<file path="src/rtl/router_pkg.sv">
// rtl/router_pkg.sv - shared flit layout and default router parameters
package router_pkg;
    localparam int NUM_PORTS_DEF = 4;
    localparam int NUM_VCS_DEF   = 2;
    localparam int BUF_DEPTH_DEF = 4;
    localparam int FLIT_W_DEF    = 32;
    localparam int ROUTE_W       = $clog2(NUM_PORTS_DEF);

    typedef struct packed {
        logic               head;
        logic               tail;
        logic [ROUTE_W-1:0] route;
        logic [FLIT_W_DEF-1:0] payload;
    } flit_t;

    localparam int FLIT_BITS = $bits(flit_t);
    localparam int HEAD_BIT  = FLIT_BITS - 1;
    localparam int TAIL_BIT  = FLIT_BITS - 2;

    typedef enum logic {
        VC_IDLE   = 1'b0,
        VC_ACTIVE = 1'b1
    } vc_state_t;
endpackage

</file>
<file path="src/rtl/arbiter_round_robin.sv">
// rtl/arbiter_round_robin.sv - round-robin one-hot picker whose pointer moves only when a grant is used
module arbiter_round_robin #(
    parameter int NUM_REQS = 2
) (
    input  logic                clk,
    input  logic                reset,
    input  logic [NUM_REQS-1:0] req,
    input  logic                advance,
    output logic [NUM_REQS-1:0] grant
);
    localparam int IDX_W = (NUM_REQS > 1) ? $clog2(NUM_REQS) : 1;

    logic [IDX_W-1:0] ptr;
    logic [IDX_W-1:0] sel;
    logic [IDX_W-1:0] idx;
    logic             found;

    always_comb begin
        grant = '0;
        sel   = ptr;
        idx   = ptr;
        found = 1'b0;
        for (int k = 0; k < NUM_REQS; k++) begin
            idx = IDX_W'((int'(ptr) + k) % NUM_REQS);
            if (!found && req[idx]) begin
                found = 1'b1;
                sel   = idx;
            end
        end
        if (found) begin
            grant[sel] = 1'b1;
        end
    end

    always_ff @(posedge clk) begin
        if (reset) begin
            ptr <= '0;
        end else if (advance && found) begin
            ptr <= (int'(sel) == NUM_REQS - 1) ? '0 : sel + 1'b1;
        end
    end
endmodule

</file>
<file path="src/rtl/sa_requester.sv">
// rtl/sa_requester.sv - per-input-port VC buffering and switch-allocation requester
module sa_requester
    import router_pkg::*;
#(
    parameter int NUM_PORTS = NUM_PORTS_DEF,
    parameter int NUM_VCS   = NUM_VCS_DEF,
    parameter int BUF_DEPTH = BUF_DEPTH_DEF,
    parameter int FLIT_W    = FLIT_W_DEF
) (
    input  logic                         clk,
    input  logic                         reset,
    input  logic                         in_valid,
    input  logic [$clog2(NUM_VCS)-1:0]   in_vc,
    input  flit_t                        in_flit,
    output logic [NUM_PORTS-1:0]         requests,
    input  logic [NUM_PORTS-1:0]         grants,
    output logic                         out_valid,
    output flit_t                        out_flit,
    output logic [$clog2(NUM_PORTS)-1:0] out_port,
    output logic                         credit_out_valid,
    output logic [$clog2(NUM_VCS)-1:0]   credit_out_vc,
    input  logic [NUM_PORTS-1:0]         credit_in,
    output logic                         overflow_err
);
    localparam int VC_W   = $clog2(NUM_VCS);
    localparam int PORT_W = $clog2(NUM_PORTS);
    localparam int PTR_W  = (BUF_DEPTH > 1) ? $clog2(BUF_DEPTH) : 1;
    localparam int CNT_W  = $clog2(BUF_DEPTH + 1);

    // flit_t is fixed by the package, so the payload and route widths must agree with it
    if (FLIT_W != FLIT_W_DEF || PORT_W > ROUTE_W) begin : g_cfg_check
        $error("sa_requester: FLIT_W/NUM_PORTS do not match router_pkg flit_t");
    end

    flit_t            mem        [NUM_VCS][BUF_DEPTH];
    logic [PTR_W-1:0] rd_ptr     [NUM_VCS];
    logic [PTR_W-1:0] wr_ptr     [NUM_VCS];
    logic [CNT_W-1:0] count      [NUM_VCS];
    vc_state_t        state      [NUM_VCS];
    vc_state_t        state_next [NUM_VCS];
    logic [PORT_W-1:0] vc_port   [NUM_VCS];
    logic [CNT_W-1:0] credit     [NUM_PORTS];

    logic [NUM_VCS-1:0] port_req [NUM_PORTS];
    logic [NUM_VCS-1:0] port_gnt [NUM_PORTS];
    logic [NUM_PORTS-1:0] port_adv;
    logic [NUM_VCS-1:0] wr;
    logic [NUM_VCS-1:0] deq;
    logic [NUM_VCS-1:0] front_head;
    logic [PORT_W-1:0]  front_route [NUM_VCS];
    logic [PORT_W-1:0]  gport;
    logic               grant_ok;
    logic [VC_W-1:0]    deq_vc;
    flit_t              deq_flit;
    logic               overflow_hit;

    function automatic logic [PTR_W-1:0] ptr_inc(input logic [PTR_W-1:0] ptr);
        return (int'(ptr) == BUF_DEPTH - 1) ? '0 : ptr + 1'b1;
    endfunction

    always_comb begin
        for (int p = 0; p < NUM_PORTS; p++) begin
            port_req[p] = '0;
            for (int v = 0; v < NUM_VCS; v++) begin
                port_req[p][v] = (state[v] == VC_ACTIVE) && (count[v] != '0) &&
                                 (vc_port[v] == PORT_W'(p));
            end
            requests[p] = (|port_req[p]) && (credit[p] != '0);
        end
    end

    for (genvar p = 0; p < NUM_PORTS; p++) begin : g_arb
        arbiter_round_robin #(.NUM_REQS(NUM_VCS)) u_arb (
            .clk     (clk),
            .reset   (reset),
            .req     (port_req[p]),
            .advance (port_adv[p]),
            .grant   (port_gnt[p])
        );
    end

    // Only the lowest asserted grant bit counts, and only if that port is actually requested
    always_comb begin
        gport = '0;
        for (int p = NUM_PORTS - 1; p >= 0; p--) begin
            if (grants[p]) begin
                gport = PORT_W'(p);
            end
        end
        grant_ok = (|grants) && requests[gport];
        port_adv = '0;
        deq      = '0;
        if (grant_ok) begin
            port_adv[gport] = 1'b1;
            deq             = port_gnt[gport];
        end
        deq_vc = '0;
        for (int v = 0; v < NUM_VCS; v++) begin
            if (deq[v]) begin
                deq_vc = VC_W'(v);
            end
        end
        deq_flit = mem[deq_vc][rd_ptr[deq_vc]];
    end

    // An empty idle VC looks at the flit being written so a head can request next cycle
    always_comb begin
        overflow_hit = 1'b0;
        for (int v = 0; v < NUM_VCS; v++) begin
            wr[v] = in_valid && (in_vc == VC_W'(v)) &&
                    ((count[v] != CNT_W'(BUF_DEPTH)) || deq[v]);
            if (in_valid && (in_vc == VC_W'(v)) && !wr[v]) begin
                overflow_hit = 1'b1;
            end
            if (count[v] == '0) begin
                front_head[v]  = wr[v] && in_flit[HEAD_BIT];
                front_route[v] = PORT_W'(in_flit.route);
            end else begin
                front_head[v]  = mem[v][rd_ptr[v]][HEAD_BIT];
                front_route[v] = PORT_W'(mem[v][rd_ptr[v]].route);
            end
        end
    end

    always_comb begin
        for (int v = 0; v < NUM_VCS; v++) begin
            state_next[v] = state[v];
            case (state[v])
                VC_IDLE:   if (front_head[v]) state_next[v] = VC_ACTIVE;
                VC_ACTIVE: if (deq[v] && deq_flit[TAIL_BIT]) state_next[v] = VC_IDLE;
                default:   state_next[v] = VC_IDLE;
            endcase
        end
    end

    always_ff @(posedge clk) begin
        for (int v = 0; v < NUM_VCS; v++) begin
            state[v] <= reset ? VC_IDLE : state_next[v];
        end
    end

    always_ff @(posedge clk) begin
        for (int v = 0; v < NUM_VCS; v++) begin
            if (wr[v]) begin
                mem[v][wr_ptr[v]] <= in_flit;
            end
        end
    end

    always_ff @(posedge clk) begin
        if (reset) begin
            for (int v = 0; v < NUM_VCS; v++) begin
                rd_ptr[v]  <= '0;
                wr_ptr[v]  <= '0;
                count[v]   <= '0;
                vc_port[v] <= '0;
            end
        end else begin
            for (int v = 0; v < NUM_VCS; v++) begin
                if (state[v] == VC_IDLE && front_head[v]) begin
                    vc_port[v] <= front_route[v];
                end
                if (wr[v]) begin
                    wr_ptr[v] <= ptr_inc(wr_ptr[v]);
                end
                if (deq[v]) begin
                    rd_ptr[v] <= ptr_inc(rd_ptr[v]);
                end
                if (wr[v] && !deq[v]) begin
                    count[v] <= count[v] + 1'b1;
                end else if (!wr[v] && deq[v]) begin
                    count[v] <= count[v] - 1'b1;
                end
            end
        end
    end

    always_ff @(posedge clk) begin
        if (reset) begin
            out_valid        <= 1'b0;
            out_flit         <= '0;
            out_port         <= '0;
            credit_out_valid <= 1'b0;
            credit_out_vc    <= '0;
            overflow_err     <= 1'b0;
            for (int p = 0; p < NUM_PORTS; p++) begin
                credit[p] <= CNT_W'(BUF_DEPTH);
            end
        end else begin
            out_valid        <= grant_ok;
            credit_out_valid <= grant_ok;
            if (grant_ok) begin
                out_flit      <= deq_flit;
                out_port      <= gport;
                credit_out_vc <= deq_vc;
            end
            if (overflow_hit) begin
                overflow_err <= 1'b1;
            end
            for (int p = 0; p < NUM_PORTS; p++) begin
                if (credit_in[p] && !port_adv[p]) begin
                    if (credit[p] != CNT_W'(BUF_DEPTH)) credit[p] <= credit[p] + 1'b1;
                end else if (port_adv[p] && !credit_in[p]) begin
                    if (credit[p] != '0) credit[p] <= credit[p] - 1'b1;
                end
            end
        end
    end
endmodule

</file>
<file path="config.mk">
export PLATFORM = asap7
export DESIGN_NAME = sa_requester
export DESIGN_NICKNAME = d
export VERILOG_FILES = /design/src/rtl/router_pkg.sv /design/src/rtl/arbiter_round_robin.sv /design/src/rtl/sa_requester.sv
export SDC_FILE = /design/constraint.sdc
export NUM_CORES = 1
export LEC_CHECK = 0
export ABC_AREA = 1
export ABC_CLOCK_PERIOD_IN_PS = 630
export BUFFER_PORTS_ARGS = -buffer_cell BUFx2_ASAP7_75t_R
export CAP_MARGIN = 20
export CORE_ASPECT_RATIO = 1.25
export CORE_MARGIN = 1.2
export CORE_UTILIZATION = 45
export CORNER = TC
export DETAILED_ROUTE_END_ITERATION = 10
export SLEW_MARGIN = 15
export SYNTH_ARGS = -nofsm -noshare
export SYNTH_HDL_FRONTEND = slang
export SYNTH_SLANG_ARGS = --single-unit
</file>
<file path="constraint.sdc">
# times in ps, capacitances in fF
create_clock -name clk -period 630 [get_ports clk]
set_input_delay 0 -clock clk [delete_from_list [all_inputs] [get_ports clk]]
set_output_delay 0 -clock clk [all_outputs]
set_load 1 [all_outputs]
</file>
==> reports/summary.txt, run 1 <==
status -> finished clean
DRT antenna net count -> 0
Slew Limit Fails -> 0
most common cell after layout, fill and taps aside -> NAND2x1
initial detailed-routing violation count -> 216
crit path DAT -> 674 ps
grt ovf -> 0
Max Clk Rate -> 1686 MHz
area of the multi-input gates -> 142.2 µm²
critical setup path kind -> register to register
share of cells above drive strength 1 -> 25.17%
most frequent cells in the layout -> NAND2x1, DFFHQNx1, INVx1
IO Port Bufs -> 93
TritonCTS buffer count -> 21
I/O pins -> 94
Mapped Area -> 275.7 µm²
Synth top area share -> 38.61%
Synth Register Bits -> 365
Post-Place Cell Area -> 281.0 µm²
critical-path cell list -> NAND2x1, OAI21x1, NOR2x1, INVx1, AOI211x1, NOR2x1, NAND2x2, NAND2x2, BUFx10, NAND2x1, OAI21x1, OAI21x1, OAI22x1, OA21x2
Max Clock Skew -> 9.039 ps
Crit path required time -> 711 ps
H-tree Lvls -> 1
final setup fails -> 0
WL final -> 5748 µm
Max-slew headroom -> 1.111%
drt drc -> 0
total power -> 2.358 mW
library cells used by synthesis -> 31
RSZ-0062 raised after global routing -> no
Starting Density -> 45.77%
Hold WS -> 3.878 ps
post-route setup TNS -> 0 ps
Total GRT Usage -> 9.284%
Die Wd -> 24.54 µm
CORE AREA -> 602.3 µm²
worst slew pin tran -> 316.4 ps
Max Fanout on Critical Path -> 86
critical path's top delay family -> simple AND/OR/NAND/NOR gates
Inserted Diodes -> 0
LEAKAGE -> 270.9 nW
sequential share of the synthesized area -> 38.61%
largest net degree at the start of global routing -> 108
vias per inst -> 6.958
via count -> 18680
crit start category -> register
pwr/cell area -> 7724 nW/µm²
clock latency on the worst-skew pair -> 91 ps
slowest CP cell -> DFFHQNx1
Min-Delay Path Class -> input pin to register
Synth Area per Inst -> 0.1231 µm²
fin area -> 305.3 µm²
Synth Net Count -> 2288
max cap viols -> 0
DP HPWL -> 3562 µm
Ys Warns -> 1
Fill cells -> 3165
Worst VDD drop -> 4.255 mV
wire per inst -> 2.141 µm
Buffers & Inverters on Critical Path -> 2
area grow syn2layout -> 10.74%
std cell rows -> 101
Final Critical Period -> 593.2 ps
nets@finish -> 2519
first-pass GRT wire length -> 9000 µm
DRT Pass-1 Iters -> 3
CP Capture Type -> register
clk sink count -> 365
FF+latch area -> 106.4 µm²
CTS tree -> built
post-CTS setup buffer count -> 0
Syn Inst Count -> 2240
period utilization -> 94.16%
Hold Vio Cnt, Final -> 0
fin util -> 50.69%
clock root buffer -> BUFx8
maximum clock path buffer count -> 3
ranking of synthesized cells by area -> DFFHQNx1, NAND2x1, OAI21x1, OA21x2, INVx1
DIE HEIGHT -> 30.07 µm
Critical Path Most Common Cell -> OAI21x1
number of global-route vias before repair -> 17290
GP Congestion -> 0.5418
CP peak stage delay -> 68 ps
dominant cell type by area after synthesis -> DFFHQNx1
die area -> 737.9 µm²
clock-pin slew on the worst setup and hold paths -> 17 ps
-- path summary, 6_finish.rpt --
kind            startpoint       endpoint  slack (ps)  depth (start not counted)
min            in_flit[25]    mem[1][133]           4                          6
max            count[1][0]   out_flit[19]          37                         14
max reg2reg    count[1][0]   out_flit[19]          37                         14
min reg2reg  vc_port[0][2]  vc_port[0][2]          61                          1
-- cell usage after synthesis, drive strengths merged --
master	count
AND2	16
AND3	57
AO21	72
AO22	1
AO31	1
AO32	5
AOI21	23
AOI211	37
AOI22	1
BUF	139
DFFHQN	365
INV	347
MAJ	2
NAND2	445
NAND3	11
NOR2	135
NOR3	1
OA21	201
OA211	5
OA22	1
OAI21	313
OAI22	38
OR3	17
OR4	2
XNOR2	2
XOR2	3
-- through the flow --
step | cells | setup slack (ps)
2_1_floorplan | 2240 | 153.0
3_3_place_gp | 2432 | 78.40
3_5_place_dp | 2432 | 72.45
4_1_cts | 2685 | 49.59
5_1_grt | 2685 | 16.16
6_report | 2685 | 36.82
-- worst reg2reg max path: stages (launching register included) --
cell and delay [ps]:
DFFHQNx1 68, NAND2x1 42, OAI21x1 30, NOR2x1 31, INVx1 21, AOI211x1 24, NOR2x1 21, NAND2x2 34
NAND2x2 33, BUFx10 42, NAND2x1 152, OAI21x1 23, OAI21x1 22, OAI22x1 16, OA21x2 27
-- layout make-up --
class	instances	area share [%]
flip-flops and latches	365	34.86
repair buffers	347	8.917
clock buffers	31	2.593
inverters	347	4.986
multi-input cells	1389	46.57
well taps	202	1.930
clock inverters	4	0.1385
-- per-layer routing --
layer	part of all wire [%]	global-route usage (%)	up-vias	wire, µm
M1	-	-	7590	-
M7	0	0	-	0
M4	6.3	1.244	78	361
M5	1.8	1.387	0	103
M2	43	22.67	10340	2447
M6	0	0	0	0
M3	49	19.59	675	2835
-- state kept, by name (all words and copies together) (netlist names), 2 cells and up --
signal           flops
out_port             2
count                6
state                2
out_flit            36
rd_ptr               4
credit              12
g_arb.u_arb.ptr      4
vc_port              4
mem                288
wr_ptr               4
-- cells by family after synthesis --
family | Yosys count | synth area share, %
AND/OR/NAND/NOR | 684 | 22.22
flip-flops | 365 | 38.61
AO/OA/AOI/OAI | 698 | 28.96
adder cells (fa/ha/maj) | 2 | 0.09520
XOR/XNOR | 5 | 0.2909
buffers and inverters | 486 | 9.821
-- what timing repair did --
item / CTS / global route
setup endpoints to repair: 0 / 0
hold buffers: 218 / 0
resized for setup: 0 / 0
endpoints found under the hold margin: 320 / 0
-- report_power, final --
part           internal, mW  switching (mW)
Clock                 0.265           0.244
Sequential            0.930          0.0855
Combinational         0.370           0.462
Power figures use the tool's default switching activity.
==> inputs of run 2 (changes only) <==
--- a/config.mk
+++ b/config.mk
@@ -14,6 +14,7 @@
 export CORE_UTILIZATION = 45
 export CORNER = TC
 export DETAILED_ROUTE_END_ITERATION = 10
+export HOLD_SLACK_MARGIN = 8.0
 export SLEW_MARGIN = 15
 export SYNTH_ARGS = -nofsm -noshare
 export SYNTH_HDL_FRONTEND = slang
==> run 2 against run 1 <==
Cell count rose by 1.2%; register-to-register slack barely moved; non-clock buffer count rose by 32; critical path depth did not move; first-iteration DRC count rose by 0.93%; flip-flop and latch count did not move; hold slack improved by 10 ps; sequential power barely moved; count of clock-buffer cells in the layout did not move; setup slack improved by 1.4 ps; via count rose by 0.41%; global-route usage barely moved; highest routed layer unchanged.
==> reports/summary.txt, run 2 (synthesized netlist as in run 1, its figures left out) <==
most frequent cells in the layout -> NAND2x1, DFFHQNx1, BUFx2
Max Clk Rate -> 1690 MHz (+0.24%)
WL final -> 5747 µm (about the same)
nets@finish -> 2551 (+1.3%)
H-tree Lvls -> 1 (unchanged)
DIE HEIGHT -> 30.07 µm (unchanged)
CP Capture Type -> register
clk sink count -> 365 (unchanged)
IO Port Bufs -> 93 (unchanged)
hold_buf cts -> 250 (+15%)
LEAKAGE -> 273.5 nW (+0.93%)
status -> finished clean
wire per inst -> 2.115 µm (-1.2%)
PostCTS Resize Cnt -> 0 (unchanged)
Hold Vio Cnt, Final -> 0 (unchanged)
CTS tree -> built
Max-slew headroom -> 2.041% (+0.93 points)
clock latency on the worst-skew pair -> 91 ps (about the same)
DP Cell Count -> 2432 (unchanged)
Hold WS -> 14.07 ps (+10.19 ps)
Slew Limit Fails -> 0 (unchanged)
crit start category -> register
Worst VDD drop -> 4.241 mV (-0.31%)
TritonCTS buffer count -> 21 (unchanged)
most common cell after layout, fill and taps aside -> NAND2x1
clock-pin slew on the worst setup and hold paths -> 17 ps (about the same)
grt ovf -> 0 (unchanged)
drt drc -> 0 (unchanged)
CORE AREA -> 602.3 µm² (unchanged)
DRT antenna net count -> 0 (unchanged)
Crit path required time -> 711 ps (about the same)
fin area -> 307.6 µm² (+0.76%)
final setup fails -> 0 (unchanged)
worst slew pin tran -> 313.5 ps (-2.976 ps)
maximum clock path buffer count -> 3 (unchanged)
period utilization -> 93.93% (-0.22 points)
die area -> 737.9 µm² (unchanged)
max cap viols -> 0 (unchanged)
number of global-route vias before repair -> 17520 (+1.3%)
largest net degree at the start of global routing -> 108 (unchanged)
Max Fanout on Critical Path -> 86 (unchanged)
area of the multi-input gates -> 142.2 µm² (unchanged)
area grow syn2layout -> 11.58%
max reg flops -> 288 (unchanged)
std cell rows -> 101 (unchanged)
Post-Place Cell Area -> 281.0 µm² (unchanged)
Layout Cells excl Fill -> 2717 (+1.2%)
pwr/cell area -> 7677 nW/µm² (-0.60%)
Total GRT Usage -> 9.333% (+0.049 points)
Final Critical Period -> 591.8 ps (-1.410 ps)
DRT Pass-1 Iters -> 4 (+1)
vias per inst -> 6.904 (-0.78%)
fin util -> 51.07% (+0.39 points)
GP Congestion -> 0.5418 (unchanged)
initial detailed-routing violation count -> 218 (+0.93%)
post-route setup TNS -> 0 ps (unchanged)
share of cells above drive strength 1 -> 26.12% (+0.95 points)
RSZ-0062 raised after global routing -> no
FF+latch area -> 106.4 µm² (unchanged)
Die Wd -> 24.54 µm (unchanged)
I/O pins -> 94 (unchanged)
first-pass GRT wire length -> 9059 µm (+0.66%)
Inserted Diodes -> 0 (unchanged)
Max Clock Skew -> 8.938 ps (-0.1011 ps)
Min-Delay Path Class -> input pin to register
clock root buffer -> BUFx8
Fill cells -> 3180 (+0.47%)
Starting Density -> 45.77% (unchanged)
via count -> 18760 (+0.41%)
post-CTS setup buffer count -> 0 (unchanged)
crit path DAT -> 673 ps (about the same)
critical setup path kind -> register to register
DP HPWL -> 3562 µm (unchanged)
run 2: cell types whose count changed in the layout (fill, tap and decap cells not counted):
| cell | delta |
|---|---|
| BUFx2 | +32 |
run 2: final timing paths:
kind,slack (ps),endpoint,cells past startpoint,from
worst max-delay path,38,out_flit[19],14,count[1][0]
worst min-delay path,14,credit[0][1],7,credit_in[0]
worst min register to register,60,g_arb[3].u_arb.ptr,1,g_arb[3].u_arb.ptr
worst max register to register,38,out_flit[19],14,count[1][0]
run 2: metal layers:
metal  part of all wire, %  up-vias  GRT usage, %  wire, µm
M6                       0        0             0         0
M1                       -     7654             -         -
M3                      49      661         19.81      2843
M5                     1.8        0         1.376       102
M7                       0        -             0         0
M2                      43    10370         22.68      2445
M4                     6.2       76         1.244       355
run 2: layout make-up:
class / count / area share (%)
timing repair buffer: 379 / 9.608
clock inverter: 4 / 0.1375
multi-input combinational: 1389 / 46.22
sequential: 365 / 34.60
inverter: 347 / 4.948
clock buffer: 31 / 2.574
tap: 202 / 1.915
run 2: critical path, cell delays in order (launching register included):
cell and delay, ps:
DFFHQNx1 68, NAND2x1 41, OAI21x1 29, NOR2x1 31, OAI21x1 18, NOR2x1 27
NOR2x1 17, AOI21x1 33, NAND2x2 33, BUFx10 42, NAND2x1 56, OAI21x1 22
OAI21x1 22, OAI22x1 16, OA21x2 27
run 2: metrics by stage:
stage	power, mW	setup WS [ps]
after floorplan	1.738	153.0
after global placement	1.825	78.40
after detailed placement	1.833	72.45
after CTS	2.372	49.33
after global routing	2.440	15.83
final	2.362	38.23
run 2: where the power goes:
| group | internal, mW | switching, mW | leakage, nW |
|---|---|---|---|
| clock network | 0.265 | 0.245 | 12.7 |
| logic | 0.372 | 0.463 | 179 |
| registers | 0.931 | 0.0855 | 82.1 |
==> inputs of run 3 (changes only) <==
--- a/config.mk
+++ b/config.mk
@@ -15,6 +15,8 @@
 export CORNER = TC
 export DETAILED_ROUTE_END_ITERATION = 10
 export HOLD_SLACK_MARGIN = 8.0
+export PLACE_DENSITY_LB_ADDON = 0.12
+export SKIP_LAST_GASP = 1
 export SLEW_MARGIN = 15
 export SYNTH_ARGS = -nofsm -noshare
 export SYNTH_HDL_FRONTEND = slang
==> run 3 against run 2 <==
Global-route usage is 0.095 points higher; die area stayed put; sequential share of layout area is 0.14 points lower; critical path depth is 4 higher; cell count is 0.11% higher; design area is 0.41% higher; total power is 2.5% higher; clock skew is 2.5 ps higher; sequential power hardly changed; core utilization is 0.21 points higher.
==> reports/summary.txt, run 3 (synthesized netlist as in run 1, its figures left out) <==
status -> finished clean
CTS tree -> built
pwr/cell area -> 7840 nW/µm² (+2.1%)
IO Port Bufs -> 93 (unchanged)
Clk pwr share -> 23.3% (+1.7 points)
Slew Limit Fails -> 0 (unchanged)
grt ovf -> 0 (unchanged)
maximum clock path buffer count -> 3 (unchanged)
Max-slew headroom -> 30.54% (+29 points)
die area -> 737.9 µm² (unchanged)
fin util -> 51.28% (+0.21 points)
Min-Delay Path Class -> input pin to register
Die Wd -> 24.54 µm (unchanged)
largest net degree at the start of global routing -> 108 (unchanged)
LEAKAGE -> 274.4 nW (+0.35%)
drt drc -> 0 (unchanged)
Fill cells -> 3241 (+1.9%)
wire per inst -> 2.125 µm (+0.45%)
CP Capture Type -> register
most common cell after layout, fill and taps aside -> NAND2x1
via count -> 18950 (+1.0%)
clock root buffer -> BUFx8
combinational power share -> 34.8% (-0.6 points)
H-tree Lvls -> 1 (unchanged)
Final Critical Period -> 576.1 ps (-15.66 ps)
Max Clock Skew -> 11.40 ps (+2.458 ps)
share of cells above drive strength 1 -> 26.21% (+0.088 points)
worst slew pin tran -> 222.3 ps (-91.21 ps)
crit path DAT -> 665 ps (-8 ps)
fin area -> 308.9 µm² (+0.41%)
post-CTS setup buffer count -> 0 (unchanged)
Inserted Diodes -> 0 (unchanged)
switch share -> 33.23% (-0.35 points)
first-pass GRT wire length -> 9154 µm (+1.0%)
most frequent cells in the layout -> NAND2x1, DFFHQNx1, INVx1, BUFx2, OAI21x1
RSZ-0062 raised after global routing -> no
crit start category -> register
Max Fanout on Critical Path -> 24 (-72%)
number of global-route vias before repair -> 17650 (+0.75%)
clock-pin slew on the worst setup and hold paths -> 18 ps (about the same)
Worst VDD drop -> 4.614 mV (+8.8%)
DRT antenna net count -> 0 (unchanged)
Total GRT Usage -> 9.429% (+0.095 points)
vias per inst -> 6.968 (+0.93%)
Hold Vio Cnt, Final -> 0 (unchanged)
Post-Place Cell Area -> 280.8 µm² (about the same)
Starting Density -> 45.77% (unchanged)
register share of total power -> 41.9% (-1.1 points)
clk sink count -> 365 (unchanged)
I/O pins -> 94 (unchanged)
Psw -> 804.8 µW (+1.5%)
DP HPWL -> 3578 µm (+0.46%)
GP Congestion -> 0.5521 (+1.9%)
FF+latch area -> 106.4 µm² (unchanged)
critical setup path kind -> register to register
max cap viols -> 0 (unchanged)
nets@finish -> 2552 (+0.039%)
Max Clk Rate -> 1736 MHz (+2.7%)
WL final -> 5779 µm (+0.56%)
initial detailed-routing violation count -> 287 (+32%)
std cell rows -> 101 (unchanged)
Crit path required time -> 718 ps (+7 ps)
DRT Pass-1 Iters -> 4 (unchanged)
TritonCTS buffer count -> 21 (unchanged)
CORE AREA -> 602.3 µm² (unchanged)
max reg flops -> 288 (unchanged)
clock latency on the worst-skew pair -> 94 ps (+2 ps)
DIE HEIGHT -> 30.07 µm (unchanged)
final setup fails -> 0 (unchanged)
period utilization -> 91.45% (-2.5 points)
area of the multi-input gates -> 142.2 µm² (unchanged)
P_int -> 1.616 mW (+3.1%)
post-route setup TNS -> 0 ps (unchanged)
area grow syn2layout -> 12.04%
-- run 3: cell types whose count changed in the layout (fill, tap and decap cells not counted), sizes merged --
cell     previous run  this run
BUF               410       412
CKINVDC             0         1
-- run 3: power groups by stage --
stage | registers [mW] | logic, mW | clock network (mW)
6_report | 1.02 | 0.842 | 0.564
5_1_grt | 1.02 | 0.892 | 0.592
4_1_cts | 1.02 | 0.845 | 0.574
3_5_place_dp | 1.04 | 0.800 | 0
3_3_place_gp | 1.04 | 0.797 | 0
2_1_floorplan | 1.03 | 0.708 | 0
-- run 3: critical path, stage by stage (launching register included) --
cell and delay (ps):
DFFHQNx1 74, INVx1 34, OAI21x1 37, NOR2x1 30
INVx1 22, AOI21x1 13, NAND2x1 25, NAND2x1 19
OAI21x1 26, BUFx3 54, NOR2x1 43, BUFx3 54
OAI21x1 23, NOR2x1 17, NOR2x1 16, NOR2x1 23
OAI21x1 18, AOI21x1 14, BUFx2 23
-- run 3: cell type report --
type | instances | area share, %
tap | 202 | 1.907
inverter | 347 | 4.928
sequential | 365 | 34.46
clock inverter | 5 | 0.2266
clock buffer | 32 | 2.969
multi-input combinational | 1389 | 46.03
timing repair buffer | 380 | 9.483
-- run 3: path summary, 6_finish.rpt --
check                     start            endpoint  slack, ps  cells after the start
max                 count[1][2]         state[0][1]         54                     18
min                credit_in[2]        credit[2][0]         13                      7
max reg2reg         count[1][2]         state[0][1]         54                     18
min reg2reg  g_arb[3].u_arb.ptr  g_arb[3].u_arb.ptr         60                      1
-- run 3: per-layer routing --
layer  wire, µm  GRT usage (%)  vias up  share of wire (%)
M1            -              -     7658                  -
M2         2422          22.70    10570                 42
M3         2897          20.22      656                 50
M4          366          1.342       73                6.3
M5           92          1.273        0                1.6
M6            0              0        0                  0
M7            0              0        -                  0
-- run 3: per-stage QoR --
step | instances | power (mW) | worst slack, ps | hold slack, ps
4_1_cts | 2720 | 2.436 | 54.26 | 8.037
2_1_floorplan | 2240 | 1.738 | 153.0 | 6.111
6_report | 2720 | 2.421 | 53.89 | 13.44
3_3_place_gp | 2433 | 1.837 | 77.70 | 30.55
5_1_grt | 2720 | 2.506 | 21.50 | 9.015
3_5_place_dp | 2433 | 1.841 | 74.58 | 30.52
-- run 3: timing repair --
item                                   in CTS  in global routing
hold buffers                              250                  0
resized for setup                           0                  0
endpoints found under the hold margin     324                  0
